$ cat config.mk
export PLATFORM = asap7
export DESIGN_NAME = ifetch
export DESIGN_NICKNAME = d
export VERILOG_FILES = /design/src/rtl/ifetch_pkg.sv /design/src/rtl/ifetch_fetch_buf.sv /design/src/rtl/ifetch.sv
export SDC_FILE = /design/constraint.sdc
export NUM_CORES = 1
export LEC_CHECK = 0
export BUFFER_PORTS_ARGS = -buffer_cell BUFx2_ASAP7_75t_R
export CORE_MARGIN = 1
export CORE_UTILIZATION = 35
export CORNER = WC
export DETAILED_ROUTE_END_ITERATION = 8
export GPL_ROUTABILITY_DRIVEN = 0
export MAX_ROUTING_LAYER = M5
export PLACE_DENSITY_LB_ADDON = 0.1
export SETUP_SLACK_MARGIN = 2.0
export SLEW_MARGIN = 15
export SYNTH_ARGS = -nofsm -noshare
export SYNTH_HDL_FRONTEND = slang
export SYNTH_SLANG_ARGS = --single-unit
export TNS_END_PERCENT = 1
$ cat constraint.sdc
# times in ps, capacitances in fF
create_clock -name clk -period 780 [get_ports clk]
set_input_delay 39 -clock clk [delete_from_list [all_inputs] [get_ports clk]]
set_output_delay 39 -clock clk [all_outputs]
set_load 2 [all_outputs]
$ cat src/rtl/ifetch_pkg.sv
// Shared types for the instruction fetch path: the word type, the
// {pc, instr} entry held in the fetch buffer, and the instruction size.
package ifetch_pkg;

  typedef logic [31:0] u32_t;

  typedef struct packed {
    u32_t pc;
    u32_t instr;
  } fetch_entry_t;

  localparam int INSTR_BYTES = 4;

endpackage

$ cat src/rtl/ifetch_fetch_buf.sv
// In-order FIFO of fetched {pc, instr} entries. Flush clears occupancy and
// pointers; entry storage is left as is because the count gates it.
module fetch_buf
  import ifetch_pkg::*;
#(
  parameter int DEPTH = 2
) (
  input  logic         clk,
  input  logic         rst_n,
  input  logic         push,
  input  logic         pop,
  input  logic         flush,
  input  fetch_entry_t data,
  output logic         full,
  output logic         empty,
  output fetch_entry_t head
);

  localparam int PW = (DEPTH > 1) ? $clog2(DEPTH) : 1;
  localparam int CW = $clog2(DEPTH + 1);
  localparam logic [CW-1:0] FULL_CNT = CW'(DEPTH);

  fetch_entry_t mem [DEPTH];
  logic [PW-1:0] rd_ptr;
  logic [PW-1:0] wr_ptr;
  logic [CW-1:0] count;

  always_ff @(posedge clk) begin
    if (!rst_n || flush) begin
      rd_ptr <= '0;
      wr_ptr <= '0;
      count  <= '0;
    end else begin
      if (push) wr_ptr <= wr_ptr + PW'(1);
      if (pop)  rd_ptr <= rd_ptr + PW'(1);
      case ({push, pop})
        2'b10:   count <= count + CW'(1);
        2'b01:   count <= count - CW'(1);
        default: count <= count;
      endcase
    end
  end

  // Pointers wrap naturally because DEPTH is a power of two.
  always_ff @(posedge clk) begin
    if (rst_n && !flush && push) mem[wr_ptr] <= data;
  end

  assign head  = mem[rd_ptr];
  assign full  = (count == FULL_CNT);
  assign empty = (count == '0);

endmodule

$ cat src/rtl/ifetch.sv
// Instruction fetch: owns the fetch PC, feeds imem, buffers returned words
// and hands them to decode in order; a redirect flushes and restarts fetch.
module ifetch
  import ifetch_pkg::*;
#(
  parameter u32_t RESET_PC = 32'h0000_0000,
  parameter int   DEPTH    = 2
) (
  input  logic        clk,
  input  logic        rst_n,
  output logic [31:0] imem_addr,
  input  logic [31:0] imem_data,
  input  logic        redirect_valid,
  input  logic [31:0] redirect_pc,
  output logic        out_valid,
  input  logic        out_ready,
  output logic [31:0] out_instr,
  output logic [31:0] out_pc
);

  u32_t         fetch_pc;
  logic         push;
  logic         pop;
  logic         full;
  logic         empty;
  fetch_entry_t head;
  fetch_entry_t wr_entry;

  assign out_valid = !empty && !redirect_valid;
  assign pop       = out_valid && out_ready;
  // A pop frees a slot on the same edge, so a full buffer still refills.
  assign push      = !redirect_valid && (!full || pop);

  assign wr_entry  = '{pc: fetch_pc, instr: imem_data};

  always_ff @(posedge clk) begin
    if (!rst_n) begin
      fetch_pc <= RESET_PC;
    end else if (redirect_valid) begin
      fetch_pc <= redirect_pc & ~u32_t'(INSTR_BYTES - 1);
    end else if (push) begin
      fetch_pc <= fetch_pc + u32_t'(INSTR_BYTES);
    end
  end

  fetch_buf #(.DEPTH(DEPTH)) u_buf (
    .clk   (clk),
    .rst_n (rst_n),
    .push  (push),
    .pop   (pop),
    .flush (redirect_valid),
    .data  (wr_entry),
    .full  (full),
    .empty (empty),
    .head  (head)
  );

  assign imem_addr = fetch_pc;
  assign out_instr = out_valid ? head.instr : '0;
  assign out_pc    = out_valid ? head.pc    : '0;

endmodule

==> results.yml, run 1 <==
clocking:
  clkLatencyLatePin_ps: 126
  htree_levels: 4
  root_buffer: "BUFx4"
  path_clk_slew_ps: 24
  cts_buffer_depth: 2
  cts_tree: "done"
  cts_made_buffers: 17
  clock-sinks: 159
grt:
  grt_pass1_wl_mm: 3.979
  grt-ovfl-total: 0
  grt_max_degree: 79
  grt.total_usage: 0.1000
  grt_pass1_vias: 7958
finish:
  final_util: 0.4212
  final_common_cell: "BUFx2"
  drive_gt1_frac: 0.5141
  nFillCells: 1786
  fin_nets: 1226
  antennaDiodeCount: 0
  register_area_um2: 46.39
  final_cell_mix: "318 x BUFx2, 159 x NAND2x1, 158 x DFFHQNx1"
  area_delta_synth_final_pct: 19.13
  multi_input_area_um2: 54.62
sta:
  max_freq_ghz: 1.655
  setup_viol: 0
  worst_pin_slew_ps: 225.9
  final.setup_skew_ps: 7.564
  slew_violations: 0
  relSlewSlack: 0.2941
  tns_ps: 0
  min_period_ps: 604.3
  grt_setup_unrepaired: "false"
  finalCritPeriodShare: 0.7748
  timing_hold_violations_final: 0
die:
  fp-row-count: 67
  core_region_area_um2: 328.2
  die-area_um2: 408.4
  ios: 165
  die_w_um: 20.21
  initial_core_util: 0.3536
  die-height_um: 20.21
yosys:
  synth_flop_cell: "DFFHQNx1"
  synthXorXnorAreaFrac: 0.01131
  async_flop_share: 0
  yosys.area_share.adder: 0
  yosys.cell_types.count: 32
  yosysWarnings: 1
  ys_seq_area_frac: 0.3995
  synth_comb_area_leader: "compound AO/OA/AOI/OAI gates"
  syn_area_um2: 116.1
  syn_inst: 960
  avgSynthCellArea_um2: 0.1209
  ys_seq_elements: 159
  synth_compound_area_frac: 0.2351
  synth-simple-area-share: 0.2242
setup_path:
  cp_data_arrival_time_ps: 565
  startpoint_type: "flip-flop"
  worstSetupPathType: "flip-flop to output pin"
  path_max_fanout: 43
  crit_path_end_kind: "output pin"
  required_ps: 741
flow_run:
  drv_cap: 0
place:
  port_buffers: 158
  detailed_place_hpwl_mm: 1.688
power:
  power_uw: 555.8
  powerDensity_nw_per_um2: 4020
  p_leak_nw: 1735
  ir_worst_vdd_mv: 1.304
routing:
  post_drt_wl_per_cell_um: 1.983
  firstDrtPassIters: 4
  wl_mm: 2.588
  routed-via-count: 8435
  via_per_inst: 6.464
  dr.first_iter.drc_count: 157
  drc: 0
  antenna_left: 0
outcome:
  status: "complete, no violations"
hold_path:
  min_path_type: "primary input to flip-flop"
-- through the flow --
stage | cell area (um^2) | instances | hold WS (ps) | worst slack, ps
finish | 138.3 | 1305 | 9.846 | 175.7
global route | 138.3 | 1305 | 1.896 | 143.0
CTS | 137.6 | 1296 | 0.1230 | 168.7
detailed placement | 122.0 | 1123 | 83.70 | 244.6
global placement | 122.0 | 1123 | 82.91 | 245.6
floorplan | 116.2 | 963 | 50.09 | 308.2
-- critical path: stages (launching register included) --
cell	delay (ps)
DFFHQNx3	178
BUFx5	118
NAND2x1	23
OA211x2	62
BUFx2	37
-- sequential cells by signal (all words and copies together), names as in the netlist, named ones only --
name	cells
u_buf.wr_ptr	1
u_buf.rd_ptr	1
imem_addr	30
u_buf.count	2
u_buf.mem	124
-- synthesized netlist by cell type (2+ instances only) --
cell type	n	area, um^2
DFFHQNx1	159	46.36
NAND2x1	159	13.91
BUFx2	138	10.06
OA21x2	110	11.23
INVx1	99	4.330
OA211x2	73	8.515
AO21x1	51	4.461
AND2x2	48	4.199
AND3x1	23	2.012
OR3x1	20	1.750
OR4x1	13	1.327
OR2x2	10	0.8748
AO32x1	9	1.050
OAI21x1	9	1.050
XNOR2x2	6	0.9623
NOR2x1	5	0.4374
OR5x1	5	0.5832
BUFx3	3	0.2624
NOR3x1	3	0.4811
AO221x1	2	0.2916
AOI21x1	2	0.2333
BUFx4f	2	0.2333
XNOR2x1	2	0.3499
-- cell families after synthesis --
logic type             count (synthesis)
XOR/XNOR                               8
AO/OA/AOI/OAI                        259
buffers and inverters                243
flip-flops                           159
other                                  1
AND/OR/NAND/NOR                      290
-- cell type report --
type	count	area share
Tap cell	134	0.02826
Inverter	99	0.03132
Timing Repair Buffer	320	0.1703
Multi-Input combinational cell	557	0.3950
Clock inverter	7	0.003902
Clock buffer	25	0.03438
Tie cell	4	0.001265
Sequential cell	159	0.3355
-- final timing paths --
path	startpoint	cells past startpoint	slack [ps]	endpoint
hold reg to reg	u_buf.mem[1][12]$_DFFE_PP_	2	97	u_buf.mem[1][12]$_DFFE_PP_
setup reg to reg	imem_addr[2]$_SDFFE_PN0P_	5	237	imem_addr[21]$_SDFFE_PN0P_
hold / removal	redirect_valid	4	10	u_buf.count[1]$_SDFFE_PP0P_
setup / recovery	flip-flop	4	176	out_instr[19]
-- per-layer routing --
| layer | track usage | vias to the layer above | wire (um) | part of all wire |
|---|---|---|---|---|
| M6 | - | 0 | 0 | 0 |
| M2 | 0.1825 | 4537 | 1170 | 0.45 |
| M7 | - | - | 0 | 0 |
| M4 | 0.02485 | 101 | 156 | 0.060 |
| M5 | 0.02594 | 0 | 99 | 0.038 |
| M1 | - | 3487 | - | - |
| M3 | 0.1433 | 310 | 1161 | 0.45 |
-- what timing repair did --
action,4_1_cts,5_1_grt
endpoints found under the hold margin,98,9
gates resized for setup,0,0
hold buffers,141,9
setup buffers,0,0
-- power by group --
group	leakage [nW]	internal [mW]	total, mW	switching, mW
registers	483	0.246	0.265	0.0190
clock network	105	0.101	0.173	0.0719
logic	1150	0.0686	0.118	0.0478
Note: power is estimated with default switching activity, not from simulation.
==> run 2: changes to the inputs <==
Settings changed: ABC_AREA from default to 1.
Clock period 780 ps to 518 ps, I/O delays scaled along.
==> run 2 against run 1 <==
  * Largest power group unchanged
  * Clock-buffer cell count decreased by 2
  * Design area increased by 12%
  * Power increased by 54%
  * Global-route usage increased by 0.25 points
  * First-iteration DRC count decreased by 17%
==> results.yml, run 2 <==
yosys:
  async_flop_share: 0
  ys_seq_elements: 159
  syn_area_um2: 123.3
  avgSynthCellArea_um2: 0.1159
  yosys.cell_types.count: 28
  syn_inst: 1064
  synthTopCellsByCount: "169 x INVx1, 159 x DFFHQNx1, 159 x NAND2x1"
  synth_top_cell_by_area: "DFFHQNx1"
  synth_flop_cell: "DFFHQNx1"
  yosys-top-cells-area: "DFFHQNx1 38%, NAND2x1 11%, NOR2x1 9.5%"
  synth_top_area_frac: 0.3759
  ys_seq_area_frac: 0.3759
  post-synth-top-count-cell: "INVx1"
  yosysWarnings: 1
sta:
  slew_violations: 0
  min_period_ps: 497.0
  setup_viol: 0
  tns_ps: 0
  worst_pin_slew_ps: 213.2
  final.setup_skew_ps: 9.973
  relSlewSlack: 0.3337
  max_freq_ghz: 2.012
  finalCritPeriodShare: 0.9594
  grt_setup_unrepaired: "true"
  timing_hold_violations_final: 0
setup_path:
  slowest_delay_ps: 95
  cpMaxStageDelayCell: "DFFHQNx3"
  worstSetupPathType: "flip-flop to output pin"
  required_ps: 492
  path_cells: "BUFx5 -> NOR2x1 -> AO21x1 -> NAND2x1 -> INVx1 -> BUFx2"
  cp_data_arrival_time_ps: 471
  startpoint_type: "flip-flop"
  path_max_fanout: 43
  path_delay_family: "buffers and inverters"
  critPathBufInv: 3
  crit_path_end_kind: "output pin"
finish:
  area_delta_synth_final_pct: 25.48
  largest-register: "u_buf.mem"
  largest_reg_flops: 124
  fin_cells: 1541
  drive_gt1_frac: 0.3763
  multi_input_area_um2: 62.83
  final_common_cell: "BUFx2"
  register_area_um2: 46.39
  nFillCells: 1982
  fin_nets: 1460
  antennaDiodeCount: 0
  final_cell_mix: "367 x BUFx2, 169 x INVx1, 159 x NAND2x1"
clocking:
  cts_tree: "done"
  cts_made_buffers: 17
  htree_levels: 4
  root_buffer: "BUFx4"
  clkLatencyLatePin_ps: 129
  cts_buffer_depth: 2
  path_clk_slew_ps: 26
  clock-sinks: 159
die:
  fp-row-count: 69
  initial_core_util: 0.3533
  core_region_area_um2: 349.1
  die_w_um: 20.77
  ios: 165
  die-height_um: 20.77
  die-area_um2: 431.4
grt:
  grt.total_usage: 0.1025
  grt_max_degree: 65
  grt-ovfl-total: 0
  grt_pass1_wl_mm: 4.396
  grt_pass1_vias: 9003
routing:
  dr.first_iter.drc_count: 131
  routed-via-count: 9381
  post_drt_wl_per_cell_um: 1.783
  antenna_left: 0
  drc: 0
  firstDrtPassIters: 4
  wl_mm: 2.747
  via_per_inst: 6.088
place:
  dp.cells: 1309
  detailed_place_hpwl_mm: 1.886
  port_buffers: 158
outcome:
  status: "complete, no violations"
flow_run:
  drv_cap: 0
power:
  p_leak_nw: 1929
  powerDensity_nw_per_um2: 5524
  power_uw: 854.9
  ir_worst_vdd_mv: 1.752
hold_path:
  min_path_type: "primary input to flip-flop"
run 2: worst min-delay path, delay by kind of cell:
kind                   cells  cell delay, ps
AOI/OAI and AO/OA          2              25
buffers and inverters      4             103
run 2: per-layer routing:
layer,vias to the layer above,routed length [um],global-route usage
M5,0,80,0.01937
M3,341,1249,0.1497
M4,90,137,0.01985
M6,0,0,-
M2,4975,1279,0.1954
M7,-,0,-
M1,3975,-,-
run 2: final cells by class:
class,instances,share of cell area
well taps,138,0.02600
flip-flops and latches,159,0.2998
tie cells,4,0.001131
multi-input cells,660,0.4060
clock inverters,7,0.003298
inverters,172,0.04890
repair buffers,378,0.1821
clock buffers,23,0.03279
run 2: final timing paths:
check / endpoint / slack [ps] / depth (start not counted) / start
max: out_pc[16] / 21 / 6 / flip-flop
min: imem_addr[11]$_SDFFE_PN0P_ / 4 / 6 / redirect_pc[11]
max reg2reg: imem_addr[18]$_SDFFE_PN0P_ / 53 / 7 / u_buf.count[1]$_SDFFE_PP0P_
min reg2reg: u_buf.mem[0][17]$_DFFE_PP_ / 97 / 2 / u_buf.mem[0][17]$_DFFE_PP_
run 2: cell families (layout without fill, tap and decap cells):
family	Yosys count	after routing	synth area share
other cells	1	4	0.0003547
compound gates	286	286	0.2342
flops	159	159	0.3759
buf+inv	244	580	0.1143
xor+xnor	3	3	0.003901
simple gates	371	371	0.2713
run 2: stage by stage:
stage / cell area (um^2) / utilization / hold slack (ps) / setup slack [ps]
global placement: 134.3 / 0.3847 / 66.88 / 78.71
global route: 154.8 / 0.4433 / 0.1536 / -4.958
CTS: 153.0 / 0.4382 / 0.4005 / -0.2646
finish: 154.8 / 0.4433 / 3.590 / 21.04
detailed placement: 134.3 / 0.3847 / 66.77 / 75.93
floorplan: 123.5 / - / 36.06 / 119.5
run 2: timing repair:
action,4_1_cts,5_1_grt
setup buffers,0,1
gates resized for setup,0,6
setup endpoints to repair,6,63
hold endpoints to repair,99,21
hold buffers,180,21
run 2: power breakdown:
part	internal (mW)	leakage [nW]	switching, mW
Clock	0.167	114	0.111
Sequential	0.361	476	0.0320
Combinational	0.106	1340	0.0757
Total	0.634	1930	0.219
==> run 3: changes to the inputs <==
Settings changed: BUFFER_PORTS_ARGS -buffer_cell BUFx2_ASAP7_75t_R to default, DONT_BUFFER_PORTS from default to 1, SYNTH_HIERARCHICAL from default to 1, SYNTH_MINIMUM_KEEP_SIZE from default to 0.
==> run 3 against run 2 <==
  * Combinational power shrank 14%
  * Global-route usage down 0.50 points
  * Design area grew 3.7%
  * Clock skew shrank 2.4 ps
  * Synthesized cell count decreased by 5.0%
==> results.yml, run 3 <==
yosys:
  ys_seq_elements: 163
  yosys.cell_types.count: 29
  ys_seq_area_frac: 0.3591
  yosysWarnings: 33
  yosys-top-cells-area: "DFFHQNx1 36%, OAI21x1 13%, NAND2x1 8.3%"
  synth_top_area_frac: 0.3591
  async_flop_share: 0
  synth_flop_cell: "DFFHQNx1"
  synth_top_cell_by_area: "DFFHQNx1"
  synthTopCellsByCount: "163 x DFFHQNx1, 145 x OAI21x1, 125 x NAND2x1"
  post-synth-top-count-cell: "DFFHQNx1"
  avgSynthCellArea_um2: 0.1309
  syn_inst: 1011
  syn_area_um2: 132.4
setup_path:
  path_max_fanout: 26
  reg2regPathDepth: 10
  startpoint: "u_buf/count[0]$_SDFFE_PP0P_"
  worstReg2RegStart: "u_buf/count[0]$_SDFFE_PP0P_"
  cp_data_arrival_time_ps: 620
  startpoint_type: "flip-flop"
  crit_path_end_kind: "flip-flop"
  required_ps: 638
  rr_endpoint: "imem_addr[4]$_SDFFE_PN0P_"
  worstSetupPathType: "flip-flop to flip-flop"
  regToRegSetupSlack_ps: 17
clocking:
  path_clk_slew_ps: 25
  cts_buffer_depth: 2
  cts_tree: "done"
  clock-sinks: 163
  htree_levels: 4
  root_buffer: "BUFx4"
  clkLatencyLatePin_ps: 127
  cts_made_buffers: 17
finish:
  antennaDiodeCount: 0
  nFillCells: 1970
  final_util: 0.4320
  drive_gt1_frac: 0.4187
  final_common_cell: "BUFx2"
  largest-register: "u_buf/mem"
  final_cell_mix: "307 x BUFx2, 162 x DFFHQNx1, 145 x OAI21x1"
  largest_reg_flops: 128
  fin_nets: 1372
  design_area_um2: 160.5
  area_delta_synth_final_pct: 21.28
  fin_cells: 1458
  register_area_um2: 47.56
  multi_input_area_um2: 71.38
outcome:
  status: "complete, no violations"
routing:
  antenna_left: 0
  wl_mm: 2.787
  wl_m2_mm: 1.198
  wl_m3_mm: 1.313
  via_per_inst: 6.147
  firstDrtPassIters: 4
  wl_m4_um: 180
  post_drt_wl_per_cell_um: 1.912
  routed-via-count: 8962
  drc: 0
  dr.first_iter.drc_count: 124
hold_path:
  hp-start: "redirect_pc[15]"
  holdPathStages: 6
  min_path_type: "primary input to flip-flop"
  holdPathEnd: "imem_addr[15]$_SDFFE_PN0P_"
power:
  p_leak_nw: 2013
  ir_worst_vdd_mv: 2.553
  powerDensity_nw_per_um2: 5627
sta:
  slew_violations: 0
  worst_pin_slew_ps: 226.3
  finalCritPeriodShare: 0.9663
  final.setup_skew_ps: 7.591
  setup_viol: 0
  max_freq_ghz: 1.998
  timing_hold_violations_final: 0
  relSlewSlack: 0.2928
  min_period_ps: 500.6
  whs_ps: 9.246
  grt_setup_unrepaired: "true"
grt:
  grt_pass1_wl_mm: 4.350
  grt_pass1_vias: 8624
  grt-ovfl-total: 0
  grt.total_usage: 0.09748
  grt_max_degree: 67
die:
  die_w_um: 21.45
  die-area_um2: 460.0
  fp-row-count: 71
  die-height_um: 21.45
  ios: 165
  core_region_area_um2: 371.6
  initial_core_util: 0.3562
place:
  port_buffers: 0
  placed_area_um2: 132.4
  detailed_place_hpwl_mm: 1.996
  dp.cells: 1133
flow_run:
  drv_cap: 0
[run 3: layout make-up]
class | instances | area share
tap | 142 | 0.02579
clock inverter | 1 | 0.0006357
clock buffer | 30 | 0.03887
sequential | 163 | 0.2963
inverter | 115 | 0.03188
multi-input combinational | 668 | 0.4446
timing repair buffer | 333 | 0.1603
tie | 6 | 0.001635
[run 3: what timing repair did]
action,in CTS,in global routing
gates cloned,0,0
endpoints found under the setup margin,6,92
hold endpoints to repair,104,49
setup buffers,0,1
hold buffers,234,59
[run 3: kinds of logic after synthesis]
kind of cell    count (synthesis)  share of synthesized area
compound gates                291                     0.2464
xor+xnor                        5                   0.006058
buf+inv                       179                     0.1018
flops                         163                     0.3591
other cells                     1                  0.0003304
simple gates                  372                     0.2864
[run 3: worst max-delay path, cell delays in order, from the launching register on]
cell and delay, ps:
DFFHQNx1 108, INVx2 39, NOR2x1 20, INVx1 17
AOI21x1 30, NOR2x2 34, BUFx4 87, AO32x1 61
BUFx2 30, OA21x2 35, BUFx2 28
[run 3: where the power goes]
| group | leakage, nW | switching (mW) | internal, mW |
|---|---|---|---|
| registers | 486 | 0.0469 | 0.388 |
| clock network | 131 | 0.112 | 0.197 |
| logic | 1400 | 0.0735 | 0.0843 |
[run 3: how the worst max path moves through the flow]
| stage | depth (start not counted) | end | slack [ps] |
|---|---|---|---|
| 6_report | 10 | imem_addr[4]$_SDFFE_PN0P_ | 17 |
| 5_1_grt | 11 | u_buf/mem[1][24]$_DFFE_PP_ | -4 |
| 3_5_place_dp | 10 | imem_addr[26]$_SDFFE_PN0P_ | -13 |
| 4_1_cts | 4 | out_pc[9] | 3 |
| 3_3_place_gp | 10 | imem_addr[26]$_SDFFE_PN0P_ | -9 |
| 2_1_floorplan | 13 | u_buf/mem[0][38]$_DFFE_PP_ | -9 |
[run 3: metrics by stage]
step	setup slack [ps]	setup TNS, ps	total power, mW
6_report	17.44	0	0.9033
5_1_grt	-4.165	-9.084	0.9350
4_1_cts	2.890	0	0.9056
3_5_place_dp	-12.82	-52.74	0.5704
3_3_place_gp	-9.053	-33.01	0.5686
2_1_floorplan	-8.867	-816.1	0.5589
[run 3: metal layers]
layer / vias to the layer above / global-route usage / part of all wire
M1: 3800 / - / -
M2: 4757 / 0.1724 / 0.43
M3: 298 / 0.1461 / 0.47
M4: 107 / 0.02636 / 0.065
M5: 0 / 0.02091 / 0.034
M6: 0 / - / 0
M7: - / - / 0
